File: src/rtl/fetch_if.sv
// Bundles the instruction-memory request/response, redirect and decode-side
// handshake signals of the fetch front end.
interface fetch_if #(
  parameter int ADDR_W  = 9,
  parameter int INSTR_W = 32,
  parameter int DEPTH   = 4
);
  localparam int CNT_W = $clog2(DEPTH) + 1;

  logic               imem_req;
  logic [ADDR_W-1:0]  imem_addr;
  logic [INSTR_W-1:0] imem_data;
  logic               redirect;
  logic [ADDR_W-1:0]  redirect_pc;
  logic               out_valid;
  logic               out_ready;
  logic [INSTR_W-1:0] out_instr;
  logic [ADDR_W-1:0]  out_pc;
  logic [CNT_W-1:0]   fifo_count;

  modport master (
    output imem_req, imem_addr, out_valid, out_instr, out_pc, fifo_count,
    input  imem_data, redirect, redirect_pc, out_ready
  );

  modport slave (
    input  imem_req, imem_addr, out_valid, out_instr, out_pc, fifo_count,
    output imem_data, redirect, redirect_pc, out_ready
  );
endinterface

File: src/rtl/fetch_unit.sv
// Instruction-fetch front end: PC, 1-cycle-latency imem requests and a prefetch
// FIFO delivering {instr, pc} to decode, with redirect flush and backpressure.
module fetch_unit #(
  parameter int ADDR_W   = 9,
  parameter int INSTR_W  = 32,
  parameter int PC_STEP  = 1,
  parameter int RESET_PC = 0,
  parameter int DEPTH    = 4
) (
  input  logic     clock,
  input  logic     r,
  fetch_if.master  bus
);
  localparam int PTR_W = $clog2(DEPTH);
  localparam int CNT_W = PTR_W + 1;
  localparam logic [ADDR_W-1:0] RESET_PC_C = ADDR_W'(RESET_PC);
  localparam logic [ADDR_W-1:0] STEP_C     = ADDR_W'(PC_STEP);
  localparam logic [CNT_W:0]    DEPTH_C    = (CNT_W + 1)'(DEPTH);

  logic [ADDR_W-1:0]  pc_r, pc_n_s;
  logic [ADDR_W-1:0]  req_pc_r, req_pc_n_s;
  logic               inflight_r, inflight_n_s;
  logic               drop_r, drop_n_s;
  logic [CNT_W-1:0]   count_r, count_n_s;
  logic [PTR_W-1:0]   rd_ptr_r, rd_ptr_n_s;
  logic [PTR_W-1:0]   wr_ptr_r, wr_ptr_n_s;
  logic [INSTR_W-1:0] instr_mem_r [DEPTH];
  logic [ADDR_W-1:0]  pc_mem_r    [DEPTH];

  logic [CNT_W:0]     occupancy_s;
  logic               imem_req_s;
  logic               push_s;
  logic               pop_s;
  logic               valid_s;

  // Credit check: queued plus in-flight fetches must leave room for one more.
  always_comb begin
    occupancy_s = {1'b0, count_r} + {{CNT_W{1'b0}}, inflight_r};
    imem_req_s  = r & (occupancy_s < DEPTH_C);
    valid_s     = (count_r != {CNT_W{1'b0}});
    push_s      = inflight_r & ~drop_r & ~bus.redirect;
    pop_s       = valid_s & bus.out_ready;
  end

  // Next-state for PC, FIFO bookkeeping and the drop-after-redirect flag.
  always_comb begin
    pc_n_s       = pc_r;
    req_pc_n_s   = req_pc_r;
    inflight_n_s = imem_req_s;
    drop_n_s     = 1'b0;
    count_n_s    = count_r;
    rd_ptr_n_s   = rd_ptr_r;
    wr_ptr_n_s   = wr_ptr_r;

    if (imem_req_s) begin
      req_pc_n_s = pc_r;
    end else begin
      req_pc_n_s = req_pc_r;
    end

    if (bus.redirect) begin
      // A request issued this cycle still returns next cycle; drop marks it stale.
      pc_n_s     = bus.redirect_pc;
      drop_n_s   = imem_req_s;
      count_n_s  = {CNT_W{1'b0}};
      rd_ptr_n_s = {PTR_W{1'b0}};
      wr_ptr_n_s = {PTR_W{1'b0}};
    end else begin
      if (imem_req_s) begin
        pc_n_s = pc_r + STEP_C;
      end else begin
        pc_n_s = pc_r;
      end

      if (push_s) begin
        wr_ptr_n_s = wr_ptr_r + PTR_W'(1);
      end else begin
        wr_ptr_n_s = wr_ptr_r;
      end

      if (pop_s) begin
        rd_ptr_n_s = rd_ptr_r + PTR_W'(1);
      end else begin
        rd_ptr_n_s = rd_ptr_r;
      end

      case ({push_s, pop_s})
        2'b10:   count_n_s = count_r + CNT_W'(1);
        2'b01:   count_n_s = count_r - CNT_W'(1);
        default: count_n_s = count_r;
      endcase
    end
  end

  // Control state register.
  always_ff @(posedge clock or negedge r) begin
    if (!r) begin
      pc_r       <= RESET_PC_C;
      req_pc_r   <= {ADDR_W{1'b0}};
      inflight_r <= 1'b0;
      drop_r     <= 1'b0;
      count_r    <= {CNT_W{1'b0}};
      rd_ptr_r   <= {PTR_W{1'b0}};
      wr_ptr_r   <= {PTR_W{1'b0}};
    end else begin
      pc_r       <= pc_n_s;
      req_pc_r   <= req_pc_n_s;
      inflight_r <= inflight_n_s;
      drop_r     <= drop_n_s;
      count_r    <= count_n_s;
      rd_ptr_r   <= rd_ptr_n_s;
      wr_ptr_r   <= wr_ptr_n_s;
    end
  end

  // FIFO storage, written with the returning instruction and its request PC.
  always_ff @(posedge clock or negedge r) begin
    if (!r) begin
      for (int i = 0; i < DEPTH; i++) begin
        instr_mem_r[i] <= {INSTR_W{1'b0}};
        pc_mem_r[i]    <= {ADDR_W{1'b0}};
      end
    end else begin
      if (push_s) begin
        instr_mem_r[wr_ptr_r] <= bus.imem_data;
        pc_mem_r[wr_ptr_r]    <= req_pc_r;
      end
    end
  end

  // Outputs depend only on registered state (plus the reset gate on the request).
  always_comb begin
    bus.imem_req   = imem_req_s;
    bus.imem_addr  = pc_r;
    bus.out_valid  = valid_s;
    bus.fifo_count = count_r;
    if (valid_s) begin
      bus.out_instr = instr_mem_r[rd_ptr_r];
      bus.out_pc    = pc_mem_r[rd_ptr_r];
    end else begin
      bus.out_instr = {INSTR_W{1'b0}};
      bus.out_pc    = {ADDR_W{1'b0}};
    end
  end
endmodule

File: src/flat_wrapper.sv
// flat-port wrapper written by rule: the top's interface ports become plain ports
module fetch_unit_flat 
#(
  parameter int ADDR_W   = 9,
  parameter int INSTR_W  = 32,
  parameter int PC_STEP  = 1,
  parameter int RESET_PC = 0,
  parameter int DEPTH    = 4
)
  (clock, r, bus_imem_req, bus_imem_addr, bus_out_valid, bus_out_instr, bus_out_pc, bus_fifo_count, bus_imem_data, bus_redirect, bus_redirect_pc, bus_out_ready);
  fetch_if #(.ADDR_W(ADDR_W), .INSTR_W(INSTR_W), .DEPTH(DEPTH)) bus_i ();
  input  logic clock;
  input  logic r;
  output wire logic [$bits(bus_i.imem_req)-1:0] bus_imem_req;
  output wire logic [$bits(bus_i.imem_addr)-1:0] bus_imem_addr;
  output wire logic [$bits(bus_i.out_valid)-1:0] bus_out_valid;
  output wire logic [$bits(bus_i.out_instr)-1:0] bus_out_instr;
  output wire logic [$bits(bus_i.out_pc)-1:0] bus_out_pc;
  output wire logic [$bits(bus_i.fifo_count)-1:0] bus_fifo_count;
  input wire logic [$bits(bus_i.imem_data)-1:0] bus_imem_data;
  input wire logic [$bits(bus_i.redirect)-1:0] bus_redirect;
  input wire logic [$bits(bus_i.redirect_pc)-1:0] bus_redirect_pc;
  input wire logic [$bits(bus_i.out_ready)-1:0] bus_out_ready;
  assign bus_imem_req = bus_i.imem_req;
  assign bus_imem_addr = bus_i.imem_addr;
  assign bus_out_valid = bus_i.out_valid;
  assign bus_out_instr = bus_i.out_instr;
  assign bus_out_pc = bus_i.out_pc;
  assign bus_fifo_count = bus_i.fifo_count;
  assign bus_i.imem_data = bus_imem_data;
  assign bus_i.redirect = bus_redirect;
  assign bus_i.redirect_pc = bus_redirect_pc;
  assign bus_i.out_ready = bus_out_ready;
  fetch_unit #(.ADDR_W(ADDR_W), .INSTR_W(INSTR_W), .PC_STEP(PC_STEP), .RESET_PC(RESET_PC), .DEPTH(DEPTH)) u_core (.clock(clock), .r(r), .bus(bus_i));
endmodule
File: config.mk
export PLATFORM = asap7
export DESIGN_NAME = fetch_unit_flat
export DESIGN_NICKNAME = d
export VERILOG_FILES = /design/src/rtl/fetch_if.sv /design/src/rtl/fetch_unit.sv /design/src/flat_wrapper.sv
export SDC_FILE = /design/constraint.sdc
export NUM_CORES = 1
export LEC_CHECK = 0
export ABC_AREA = 1
export BUFFER_PORTS_ARGS = -buffer_cell BUFx4_ASAP7_75t_R
export CAP_MARGIN = 20
export CORE_ASPECT_RATIO = 0.75
export CORE_UTILIZATION = 31
export CORNER = WC
export DETAILED_ROUTE_END_ITERATION = 7
export PLACE_DENSITY_LB_ADDON = 0.15
export SETUP_SLACK_MARGIN = 30.0
export SLEW_MARGIN = 20
export SYNTH_ARGS = -nofsm -noshare
export SYNTH_HDL_FRONTEND = slang
export SYNTH_SLANG_ARGS = --single-unit
File: constraint.sdc
# times in ps, capacitances in fF
create_clock -name clock -period 410 [get_ports clock]
set_clock_uncertainty 10 [all_clocks]
set_input_delay 61.5 -clock clock [delete_from_list [all_inputs] [get_ports clock]]
set_output_delay 61.5 -clock clock [all_outputs]
set_load 0.5 [all_outputs]
; Word level (Yosys, flattened, before mapping)
; Cells that the tools add are included.
[op_classes]
bitwise_logic = 8
reduce_logical = 6
n_div = 0
shift = 0
mul = 0
eq_ne = 2
n_mux = 23
addsub = 6
magnitude_cmp = 4
[op_table]
columns = operator, n
row1 = 128-bit bitwise mux, 1
row2 = 32-bit two-way mux, 4
row3 = 32-bit binary-select mux with 2-bit select, 1
row4 = 32-bit demux with 2-bit select, 1
row5 = 9-bit two-way mux, 6
row6 = 36-bit bitwise mux, 1
row7 = 9-bit binary-select mux with 2-bit select, 1
row8 = 9-bit demux with 2-bit select, 1
row9 = 9-bit by 1-bit adder with 9-bit output (second input constant), 1
row10 = 2-bit two-way mux, 4
row11 = 3-bit >= comparator (second input constant), 2
row12 = 2-bit NOT with 3-bit output, 2
row13 = 3-bit one-hot mux with 2 select lines, 1
row14 = 2-bit nonzero test, 3
row15 = 3-bit nonzero test, 2
row16 = 2-bit by 1-bit adder with 2-bit output (second input constant), 2
row17 = 3-bit by 1-bit adder with 4-bit output, 1
row18 = 1-bit AND, 4
row19 = 4-bit by 3-bit < comparator with 1-bit output (second input constant), 1
row20 = 3-bit by 1-bit adder with 3-bit output (second input constant), 1
row21 = 3-bit by 1-bit < comparator with 1-bit output (second input constant), 1
row22 = 3-bit two-way mux, 1
row23 = 3-bit by 1-bit subtractor with 3-bit output (second input constant), 1
row24 = 2-bit by 1-bit == test with 1-bit output (second input constant), 1
row25 = other kinds (4), 5
[totals]
reg_bits = 191
mem_count = 0
ramBits = 0
output_inout_bits = 55
wordCells = 64
latch_bits = 0
mem_bits_ro = 0

; Longest topological paths before layout
; Gate-level depths: netlist (run 1).
[depth]
word_depth = 6
ltp_mapped = 8

; Worst setup path after synthesis (run 1)
; Ideal clock, no wire load.
[synth_timing]
path_kind = reg2reg
start = reg u_core.count_r[0], in the netlist u_core.bus.fifo_count[0]
end = reg u_core.count_r[2], in the netlist u_core.bus.fifo_count[2]
path_buffers = 0
setup_slack_ps = 33.2
path_stages_with_launch = 8
setup_ps = 36.2
arrival_ps = 330.7
path_cell_list = DFFASRHQNx1 > NAND2x1 > OAI21x1 > NOR2x1 > NOR2x2 > AOI21x1 > OAI21x1 > NOR2x2
[synth_between]
elab_chain_len = 5
elab_cells_between_ends = 9
[synth_lines]
columns = item, line
row1 = from (decl), fetch_unit.sv:24  ; logic [CNT_W-1:0] count_r, count_n_s;
row2 = from (signal assigned), fetch_unit.sv:102  ; count_r <= {CNT_W{1'b0}};
row3 = from (signal assigned), fetch_unit.sv:110  ; count_r <= count_n_s;
row4 = 3-bit nonzero test, fetch_unit.sv:40  ; valid_s = (count_r != {CNT_W{1'b0}});
row5 = 1-bit AND, fetch_unit.sv:42  ; pop_s = valid_s & bus.out_ready;
row6 = 2-bit by 1-bit == test with 1-bit output / 2-bit == test (equally long branches), fetch_unit.sv:87  ; case ({push_s, pop_s})
row7 = 3-bit one-hot mux with 2 select lines, fetch_unit.sv:87
row8 = 3-bit two-way mux, fetch_unit.sv:61  ; if (bus.redirect) begin
; Parallel ways exist; a longest one is shown, timed or not.
; A chain may end at the register's enable or synchronous reset.

; Worst setup path in the final report (run 1)
[layout_timing]
start = reg u_core.rd_ptr_r[0]
end = out bus_out_instr[3]
[layout_between]
elab_chain_len = 5
[layout_lines]
columns = item, line
row1 = from (decl), fetch_unit.sv:25  ; logic [PTR_W-1:0] rd_ptr_r, rd_ptr_n_s;
row2 = from (signal assigned), fetch_unit.sv:103  ; rd_ptr_r <= {PTR_W{1'b0}};
row3 = from (signal assigned), fetch_unit.sv:111  ; rd_ptr_r <= rd_ptr_n_s;
row4 = 2-bit NOT with 3-bit output (not written as such), fetch_unit.sv:138  ; bus.out_instr = instr_mem_r[rd_ptr_r];
row5 = 32-bit binary-select mux with 2-bit select, fetch_unit.sv:138
row6 = 32-bit two-way mux (not written as such) (2 in series), fetch_unit.sv:138
row7 = 32-bit two-way mux, fetch_unit.sv:137  ; if (valid_s) begin
row8 = to (decl), flat_wrapper.sv:17  ; output wire logic [$bits(bus_i.out_instr)-1:0] bus_out_instr;
; No other way between the ends. The select of a mux whose other input is x is not followed.

==> flow_summary.toml, run 1 <==
[run_status]
status = "complete, but fails checks"
failed_checks = "setup timing"

[clocking]
cts.reportedPaths.clkPinSlew_ps = 21
clock_latency_ps = 117
cts_buffers = 17
root_buffer = "BUFx8"
cts_tree = "done"
cts_sinks = 191
htree_levels = 4
cts_max_path_buffers = 2

[detailed_routing]
wl_mm = 3.633
drc = 0
vias = 10200
drt-initial-drc-count = 211
routed_via_density = 6.804
antenna_left = 0
post_drt_wl_per_cell_um = 2.424
firstDrtPassIters = 4

[power_and_ir_drop]
p_per_area_nw_per_um2 = 12530
power_mw = 2.512
peakVddDrop_mv = 4.706
power_leakage_nw = 2574

[placed_design]
gp_congestion = 0.5304
dp_hpwl_mm = 2.110
numPortBuffers = 99
place_inst = 1340
place_area_um2 = 162.6

[logic_synthesis]
seq_area_frac_synth = 0.5153
syn-cell-area_um2 = 140.5
syn_area_per_cell_um2 = 0.1526
synth_seq_cells = 191
ys_warn_count = 1
synth.distinct_cells = 31
synthCells = 921

[floorplanning]
ioPinCount = 100
dieArea_um2 = 543.3
initial_utilization = 0.3168
coreArea_um2 = 443.5
die_h_um = 20.44
placementRows = 67
die_width_um = 26.58

[job]
maxCapViolations = 0

[timing]
hold_viol = 0
clock.fmax_ghz = 1.962
slew_headroom = 0.3939
tightest_slew_ps = 193.9
rsz0062_at_grt = "true"
period_share = 1.243
setup_viol = 76
post-route-min-period_ps = 509.6
finalMaxSlewViolations = 0
setup_slack_ps = -99.61

[final_layout]
drive_gt1_frac = 0.4051
nFillCells = 2260
regArea_um2 = 72.40
final_common_cell = "AO21x1"
synthToLayoutAreaGrowth_pct = 42.67
fin_area_um2 = 200.5
post-route-util = 0.4520
diodes = 0
multi_input_area_um2 = 68.39
nets = 1398
layout_common_cells = "310 x AO21x1, 191 x DFFASRHQNx1, 191 x TIEHIx1, 150 x NOR2x2, 69 x BUFx2"
fin_cells = 1499

[critical_path]
crit_path_start_kind = "flop"
r2r_slack_ps = -15
critPathRequiredTime_ps = 339
worstPathMaxFanout = 11
reg2reg_depth = 10
cp-end-kind = "output pin"
endpoint = "bus_out_instr[3]"
r2r-start = "u_core.bus.fifo_count[2]"
critPathLaunch = "u_core.rd_ptr_r[0]"
critical_path_class = "flop to output pin"
worst_ep_arrival_time_ps = 438
regToRegEndpoint = "u_core.rd_ptr_r[1]"

[global_routing]
grt_start_max_net_pins = 54
busiest_layer = "M2"
grt_pass1_wl_mm = 5.426
grt.m4_usage = 0.02127
grt_usage = 0.08155
overflow = 0
use_m3 = 0.1515
grt_use_m2 = 0.2095
grt_pass1_vias = 9318

[worst_hold_path]
min_path_type = "input port to flop"
synthesized netlist by cell type (all sizes together):
cell type / number / area share
OA21: 3 / 0.0022
AND3: 7 / 0.0060
DFFASRHQN: 191 / 0.52
NAND2: 11 / 0.0073
XOR2: 7 / 0.0080
TIEHI: 1 / 0.00031
AOI22: 3 / 0.0031
INV: 30 / 0.010
BUF: 70 / 0.056
AO21: 341 / 0.22
AND2: 7 / 0.0044
AO221: 2 / 0.0021
AO22: 4 / 0.0038
AOI21: 45 / 0.037
OAI21: 8 / 0.0066
NAND3: 2 / 0.0023
OR3: 2 / 0.0012
OR2: 1 / 0.00062
NOR3: 1 / 0.0011
NOR2: 185 / 0.12
layer usage:
layer	part of all wire	routed length, um	vias to the layer above
M7	0	0	-
M6	0	0	0
M5	0.021	76	0
M4	0.056	204	82
M3	0.46	1676	398
M2	0.46	1676	5942
M1	-	-	3777
final cells by class:
| cell class | instances | area share |
|---|---|---|
| clock inverters | 9 | 0.003782 |
| well taps | 134 | 0.01949 |
| inverters | 30 | 0.009455 |
| repair buffers | 291 | 0.1944 |
| tie cells | 191 | 0.04168 |
| multi-input cells | 631 | 0.3412 |
| clock buffers | 22 | 0.02880 |
| flip-flops and latches | 191 | 0.3612 |
how the worst min path moves through the flow:
| stage | startpoint | endpoint | slack (ps) | depth (start not counted) |
|---|---|---|---|---|
| after CTS | bus_redirect_pc[2] | u_core.bus.imem_addr[2] | 0.8 | 3 |
| final | bus_imem_data[13] | u_core.instr_mem_r[45] | 7 | 3 |
| after detailed placement | bus_redirect_pc[6] | u_core.bus.imem_addr[6] | 97 | 3 |
| after floorplan | r | u_core.bus.fifo_count[0] | 23 | 0 |
| after global routing | bus_imem_data[22] | u_core.instr_mem_r[86] | 0.06 | 3 |
| after global placement | bus_redirect_pc[6] | u_core.bus.imem_addr[6] | 97 | 3 |
registers in the layout (all words and copies together) (netlist names), 2 cells and up:
register               flops
u_core.bus.fifo_count      3
u_core.bus.imem_addr       9
u_core.instr_mem_r       128
u_core.pc_mem_r           36
u_core.rd_ptr_r            2
u_core.req_pc_r            9
u_core.wr_ptr_r            2
worst max-delay path, cell delays in order (launching register included):
cell	delay, ps
DFFASRHQNx1	93
BUFx6f	42
INVx11	22
BUFx12f	32
AO21x1	33
AO21x1	35
AOI21x1	28
BUFx4f	33
timing repair:
action	CTS	global route
resized for setup	301	144
hold buffers	45	3
pin swaps	29	25
setup endpoints to repair	219	230
hold endpoints to repair	152	3
cloned	24	9
setup buffers	32	15
cells by family after synthesis:
logic type	Yosys count	synth area share
simple gates	216	0.1398
xor+xnor	7	0.007990
flops	191	0.5153
compound gates	406	0.2707
buf+inv	100	0.06589
other cells	1	0.0003113
stage by stage:
stage          hold WS [ps]  setup slack, ps  setup TNS, ps
2_1_floorplan         23.25            33.18              0
3_3_place_gp          96.80            8.379              0
3_5_place_dp          96.68            9.291              0
4_1_cts              0.7678           -105.5          -4159
5_1_grt             0.06113           -119.4          -5339
6_report              6.642           -99.61          -3927
report_power, final:
| part | internal (mW) | switching [mW] | leakage [nW] |
|---|---|---|---|
| clock | 0.240 | 0.176 | 136 |
| combinational | 0.715 | 0.464 | 1950 |
| sequential | 0.726 | 0.189 | 492 |
| total | 1.68 | 0.829 | 2570 |
(Power assumes the default switching activity.)
==> run 2: changes to the inputs <==
Settings changed: REMOVE_ABC_BUFFERS set to 1.
==> run 2 against run 1 <==
Effect of this change: the flow still finishes with violations (setup timing); register-to-register slack lost 5 ps; setup slack worse by 9.5 ps; sequential cell count did not move; combinational power is 6% lower; largest power group unchanged; clock power increased by 9.1%; maximum frequency down 1.8%; sequential share of layout area rose by 1.3 points; highest routed layer unchanged; clock-buffer cell count grew 2.
==> flow_summary.toml, run 2 (synthesis gave the netlist of run 1 again) <==
[clocking]
root_buffer = "BUFx8"
cts_buffers = 17
clock_latency_ps = 116
cts.reportedPaths.clkPinSlew_ps = 22
cts_max_path_buffers = 2
cts_sinks = 191
htree_levels = 4
cts_tree = "done"

[timing]
finalMaxSlewViolations = 0
rsz0062_at_grt = "true"
post-route-min-period_ps = 519.1
hold_viol = 0
fin_tns_setup_ps = -4217
setup_slack_ps = -109.1
period_share = 1.266
slew_headroom = 0.3930
setup_viol = 51
clock.fmax_ghz = 1.926
tightest_slew_ps = 194.2
hold-worst-slack_ps = 6.322

[power_and_ir_drop]
power.share.clock = 0.185
switching_share = 0.3212
p_switching_mw = 0.7875
seq_power_share = 0.362
power_leakage_nw = 2384
combPwrFrac = 0.453
power_mw = 2.452
p_per_area_nw_per_um2 = 12680
peakVddDrop_mv = 3.883
internal-power_mw = 1.662

[final_layout]
drive_gt1_frac = 0.3434
layout_common_cells = "310 x AO21x1, 191 x DFFASRHQNx1, 191 x TIEHIx1, 109 x NOR2x1"
nets = 1388
diodes = 0
synthToLayoutAreaGrowth_pct = 37.60
regMostFlops = "u_core.instr_mem_r"
fin_cells = 1488
nFillCells = 2191
largest_register_ffs = 128
reg_top3 = "u_core.instr_mem_r: 128 flops, u_core.pc_mem_r: 36 flops"
post-route-util = 0.4359
final_common_cell = "AO21x1"

[global_routing]
grt_pass1_wl_mm = 4.975
grt_start_max_net_pins = 80
grt_usage = 0.07310
overflow = 0
grt_pass1_vias = 8828

[floorplanning]
coreArea_um2 = 443.5
initial_utilization = 0.3168
die_h_um = 20.44
ioPinCount = 100
dieArea_um2 = 543.3
placementRows = 67
die_width_um = 26.58

[critical_path]
cp-end-kind = "output pin"
worst_ep_arrival_time_ps = 448
crit_chain = "BUFx6f, BUFx6f, BUFx12f, AO21x1, AO21x1, AOI21x1, BUFx4f"
critical_path_class = "flop to output pin"
crit_slowest_cell = "DFFASRHQNx1"
critPathRequiredTime_ps = 339
worstPathMaxFanout = 8
crit_path_start_kind = "flop"
crit_family = "buffers and inverters"
critPathMaxStageDelay_ps = 99
path_buf_inv = 4

[placed_design]
dp_hpwl_mm = 2.079
gp_congestion = 0.5351
numPortBuffers = 99
place_inst = 1333

[detailed_routing]
post_drt_wl_per_cell_um = 2.363
drc = 0
drt-initial-drc-count = 238
firstDrtPassIters = 4
vias = 10090
antenna_left = 0
routed_via_density = 6.783
wl_mm = 3.516

[job]
maxCapViolations = 0

[worst_hold_path]
min_path_type = "input port to flop"

[run_status]
status = "complete, but fails checks"
failed_checks = "setup timing"
run 2: cell count changes in the layout (fill, tap and decap cells not counted), sizes merged:
cell  before  now
INV       39   36
AND3       9    8
BUF      313  306
run 2: timing repair:
item,in CTS,in global routing
endpoints found under the hold margin,137,3
resized for setup,71,237
hold buffers,42,3
endpoints found under the setup margin,195,165
setup buffers,23,30
cloned,3,22
pin swaps,17,47
run 2: path summary, 6_finish.rpt:
kind | start | endpoint | slack [ps] | depth (start not counted)
worst min-delay path | bus_imem_data[29] | u_core.instr_mem_r[93] | 6 | 3
worst min register to register | u_core.pc_mem_r[1] | u_core.pc_mem_r[1] | 99 | 2
worst max register to register | u_core.bus.fifo_count[2] | u_core.bus.imem_addr[5] | -20 | 10
max in group asynchronous | r | u_core.instr_mem_r[63] | 122 | 6
worst max-delay path | u_core.rd_ptr_r[0] | bus_out_instr[28] | -109 | 7
min in group asynchronous | r | u_core.instr_mem_r[75] | 26 | 3
run 2: layer usage:
metal | wire length (um) | GRT usage
M2 | 1578 | 0.1855
M3 | 1668 | 0.1380
M4 | 200 | 0.02205
M5 | 69 | 0.01286
M6 | 0 | 0
M7 | 0 | 0
run 2: cell type report:
cell class              instances  area (um^2)  area share
inverters                      30        1.706    0.008824
multi-input cells             630        63.64      0.3292
tie cells                     191        8.354     0.04321
clock inverters                 6       0.5249    0.002715
clock buffers                  24        6.678     0.03454
flip-flops and latches        191        72.40      0.3745
well taps                     134        3.907     0.02021
repair buffers                282        36.11      0.1868
run 2: worst min-delay path, stage by stage:
cell    delay (ps)
BUFx2           23
BUFx4           40
AO21x1          32
run 2: through the flow:
stage / instance area (um^2) / setup slack (ps)
after floorplan: 141.0 / -639.0
after global placement: 161.7 / -6.537
after detailed placement: 161.7 / -10.49
after CTS: 176.9 / -109.8
after global routing: 193.3 / -121.9
final: 193.3 / -109.1
run 2: power groups by stage:
stage                     Sequential, mW  Combinational (mW)  Clock (mW)
after floorplan                    0.869               0.673           0
final                              0.888                1.11       0.454
after CTS                          0.864               0.997       0.458
after global routing               0.901                1.17       0.473
after detailed placement           0.872               0.926           0
after global placement             0.875               0.923           0
==> run 3: changes to the inputs <==
Settings changed: ABC_AREA 1 to unset, CTS_CLUSTER_SIZE set to 28.
==> run 3 against run 2 <==
Effect of this change: the flow still finishes with violations (setup timing); core utilization decreased by 1.5 points; area after synthesis grew 4.8%; non-clock buffer count fell by 9; maximum frequency down 1.8%; sequential cell count unchanged; wire length grew 4.9%; synthesized cell count increased by 8.9%; setup slack worse by 9.5 ps; first-iteration DRC count shrank 12%; combinational power down 62%; sequential power is 34% lower; largest cell class unchanged; highest routed layer unchanged.
==> flow_summary.toml, run 3 <==
[run_status]
status = "complete, but fails checks"
failed_checks = "setup timing"

[power_and_ir_drop]
power_leakage_nw = 2542
p_per_area_nw_per_um2 = 7406
power_mw = 1.457
peakVddDrop_mv = 2.942

[logic_synthesis]
syn_area_per_cell_um2 = 0.1468
synth_commonest_cells = "191 x DFFASRHQNx1, 120 x NAND2x1, 107 x INVx1"
synthFlopType = "DFFASRHQNx1"
seq_area_frac_synth = 0.4918
synth_top_area_share = 0.4918
post-synth-top-count-cell = "DFFASRHQNx1"
syn-cell-area_um2 = 147.2
synthArstFlopShare = 1.000
synth_seq_cells = 191
ys_warn_count = 1
synthCells = 1003
yosysTopAreaCell = "DFFASRHQNx1"
synth.distinct_cells = 36
ys_top_cells_by_area = "DFFASRHQNx1 49%, NAND2x1 7.1%, OA211x2 6.5%"

[worst_hold_path]
min_path_type = "input port to flop"

[placed_design]
gp_congestion = 0.5421
numPortBuffers = 99
dp_hpwl_mm = 2.207
place_area_um2 = 169.5

[final_layout]
fin_area_um2 = 196.7
largest_register_ffs = 128
diodes = 0
layout_common_cells = "191 x DFFASRHQNx1, 191 x TIEHIx1, 101 x NAND2x1, 96 x INVx1, 85 x BUFx4"
reg_top3 = "u_core.instr_mem_r: 128 flops, u_core.pc_mem_r: 36 flops"
regMostFlops = "u_core.instr_mem_r"
drive_gt1_frac = 0.4695
synthToLayoutAreaGrowth_pct = 33.62
post-route-util = 0.4205
nFillCells = 2287
nets = 1460

[detailed_routing]
post_drt_wl_per_cell_um = 2.308
firstDrtPassIters = 3
vias = 10640
wl_mm = 3.688
antenna_left = 0
drc = 0
routed_via_density = 6.658
drt-initial-drc-count = 210

[critical_path]
crit_slowest_cell = "DFFASRHQNx1"
crit_path_start_kind = "flop"
critPathRequiredTime_ps = 339
cp-end-kind = "output pin"
critical_path_class = "flop to output pin"
worstPathMaxFanout = 18
worst_ep_arrival_time_ps = 457
crit_chain = "BUFx6f, BUFx12f, NAND2x1, OA211x2, OA21x2, BUFx4"
critPathMaxStageDelay_ps = 97

[clocking]
cts_buffers = 17
cts.reportedPaths.clkPinSlew_ps = 21
root_buffer = "BUFx8"
cts_tree = "done"
htree_levels = 4
clock_latency_ps = 116
cts_max_path_buffers = 2
cts_sinks = 191

[timing]
hold_viol = 0
finalMaxSlewViolations = 0
rsz0062_at_grt = "true"
setup_viol = 94
period_share = 1.289
clock.fmax_ghz = 1.892
setup_slack_ps = -118.6
slew_headroom = 0.3297
tightest_slew_ps = 214.5
post-route-min-period_ps = 528.6

[global_routing]
grt_usage = 0.07475
overflow = 0
grt_pass1_vias = 9356
grt.m4_usage = 0.02049
grt_start_max_net_pins = 63
use_m3 = 0.1375
grt_use_m2 = 0.1938
grt_pass1_wl_mm = 5.265
busiest_layer = "M2"

[floorplanning]
ioPinCount = 100
die_width_um = 27.16
coreArea_um2 = 467.8
initial_utilization = 0.3147
die_h_um = 20.87
placementRows = 69
dieArea_um2 = 566.9

[job]
maxCapViolations = 0
[run 3: per-layer routing]
metal,part of all wire,vias up,wire length (um)
M7,0,-,0
M6,0,0,0
M5,0.020,0,72
M4,0.063,80,232
M3,0.45,451,1657
M2,0.47,6178,1725
M1,-,3930,-
[run 3: cell families (layout without fill, tap and decap cells)]
family,Yosys count,after routing,synth area share
flops,191,191,0.4918
xor+xnor,9,9,0.01000
buf+inv,182,414,0.08349
other cells,1,191,0.0002971
simple gates,301,301,0.1882
compound gates,319,319,0.2262
[run 3: worst paths after layout]
kind	slack [ps]	cells after the start	endpoint	start
worst min-delay path	6	3	u_core.bus.imem_addr[0]	bus_redirect_pc[0]
min in group asynchronous	25	4	u_core.instr_mem_r[15]	r
worst max-delay path	-119	6	bus_out_pc[1]	u_core.rd_ptr_r[0]
max in group asynchronous	265	4	u_core.instr_mem_r[118]	r
worst min register to register	77	1	u_core.pc_mem_r[13]	u_core.pc_mem_r[13]
worst max register to register	-16	10	u_core.req_pc_r[8]	u_core.bus.fifo_count[1]
[run 3: timing repair]
action / 4_1_cts / 5_1_grt
hold endpoints to repair: 87 / 1
resized for setup: 102 / 164
pin swaps: 20 / 37
setup buffers: 21 / 29
hold buffers: 45 / 1
endpoints found under the setup margin: 160 / 181
gates cloned: 6 / 17
[run 3: worst max-delay path, delay by kind of cell, from the launching register on]
| family | cells | cell delay [ps] |
|---|---|---|
| buf+inv | 3 | 129 |
| compound gates | 2 | 93 |
| flops | 1 | 97 |
| simple gates | 1 | 15 |
[run 3: cell type report]
cell class	instances	area, um^2	area share
clock buffer	26	6.823	0.03469
clock inverter	3	0.2187	0.001112
inverter	112	5.438	0.02765
multi-input combinational	629	64.94	0.3301
sequential	191	72.40	0.3681
tap	173	5.045	0.02564
tie	191	8.354	0.04247
timing repair buffer	273	33.49	0.1702
[run 3: through the flow]
| step | hold WS (ps) | worst slack, ps | setup TNS (ps) | cells |
|---|---|---|---|---|
| floorplan | 23.25 | -787.0 | -47060 | 1123 |
| global placement | 55.16 | 0.07475 | 0 | 1450 |
| detailed placement | 55.10 | 0.03234 | 0 | 1450 |
| CTS | 0.03159 | -121.6 | -4920 | 1551 |
| global route | 0.9649 | -133.1 | -6274 | 1598 |
| finish | 6.207 | -118.6 | -5026 | 1598 |
[run 3: where the power goes]
part           switching (mW)  internal, mW
clock network           0.169         0.277
logic                   0.171         0.252
registers              0.0720         0.514
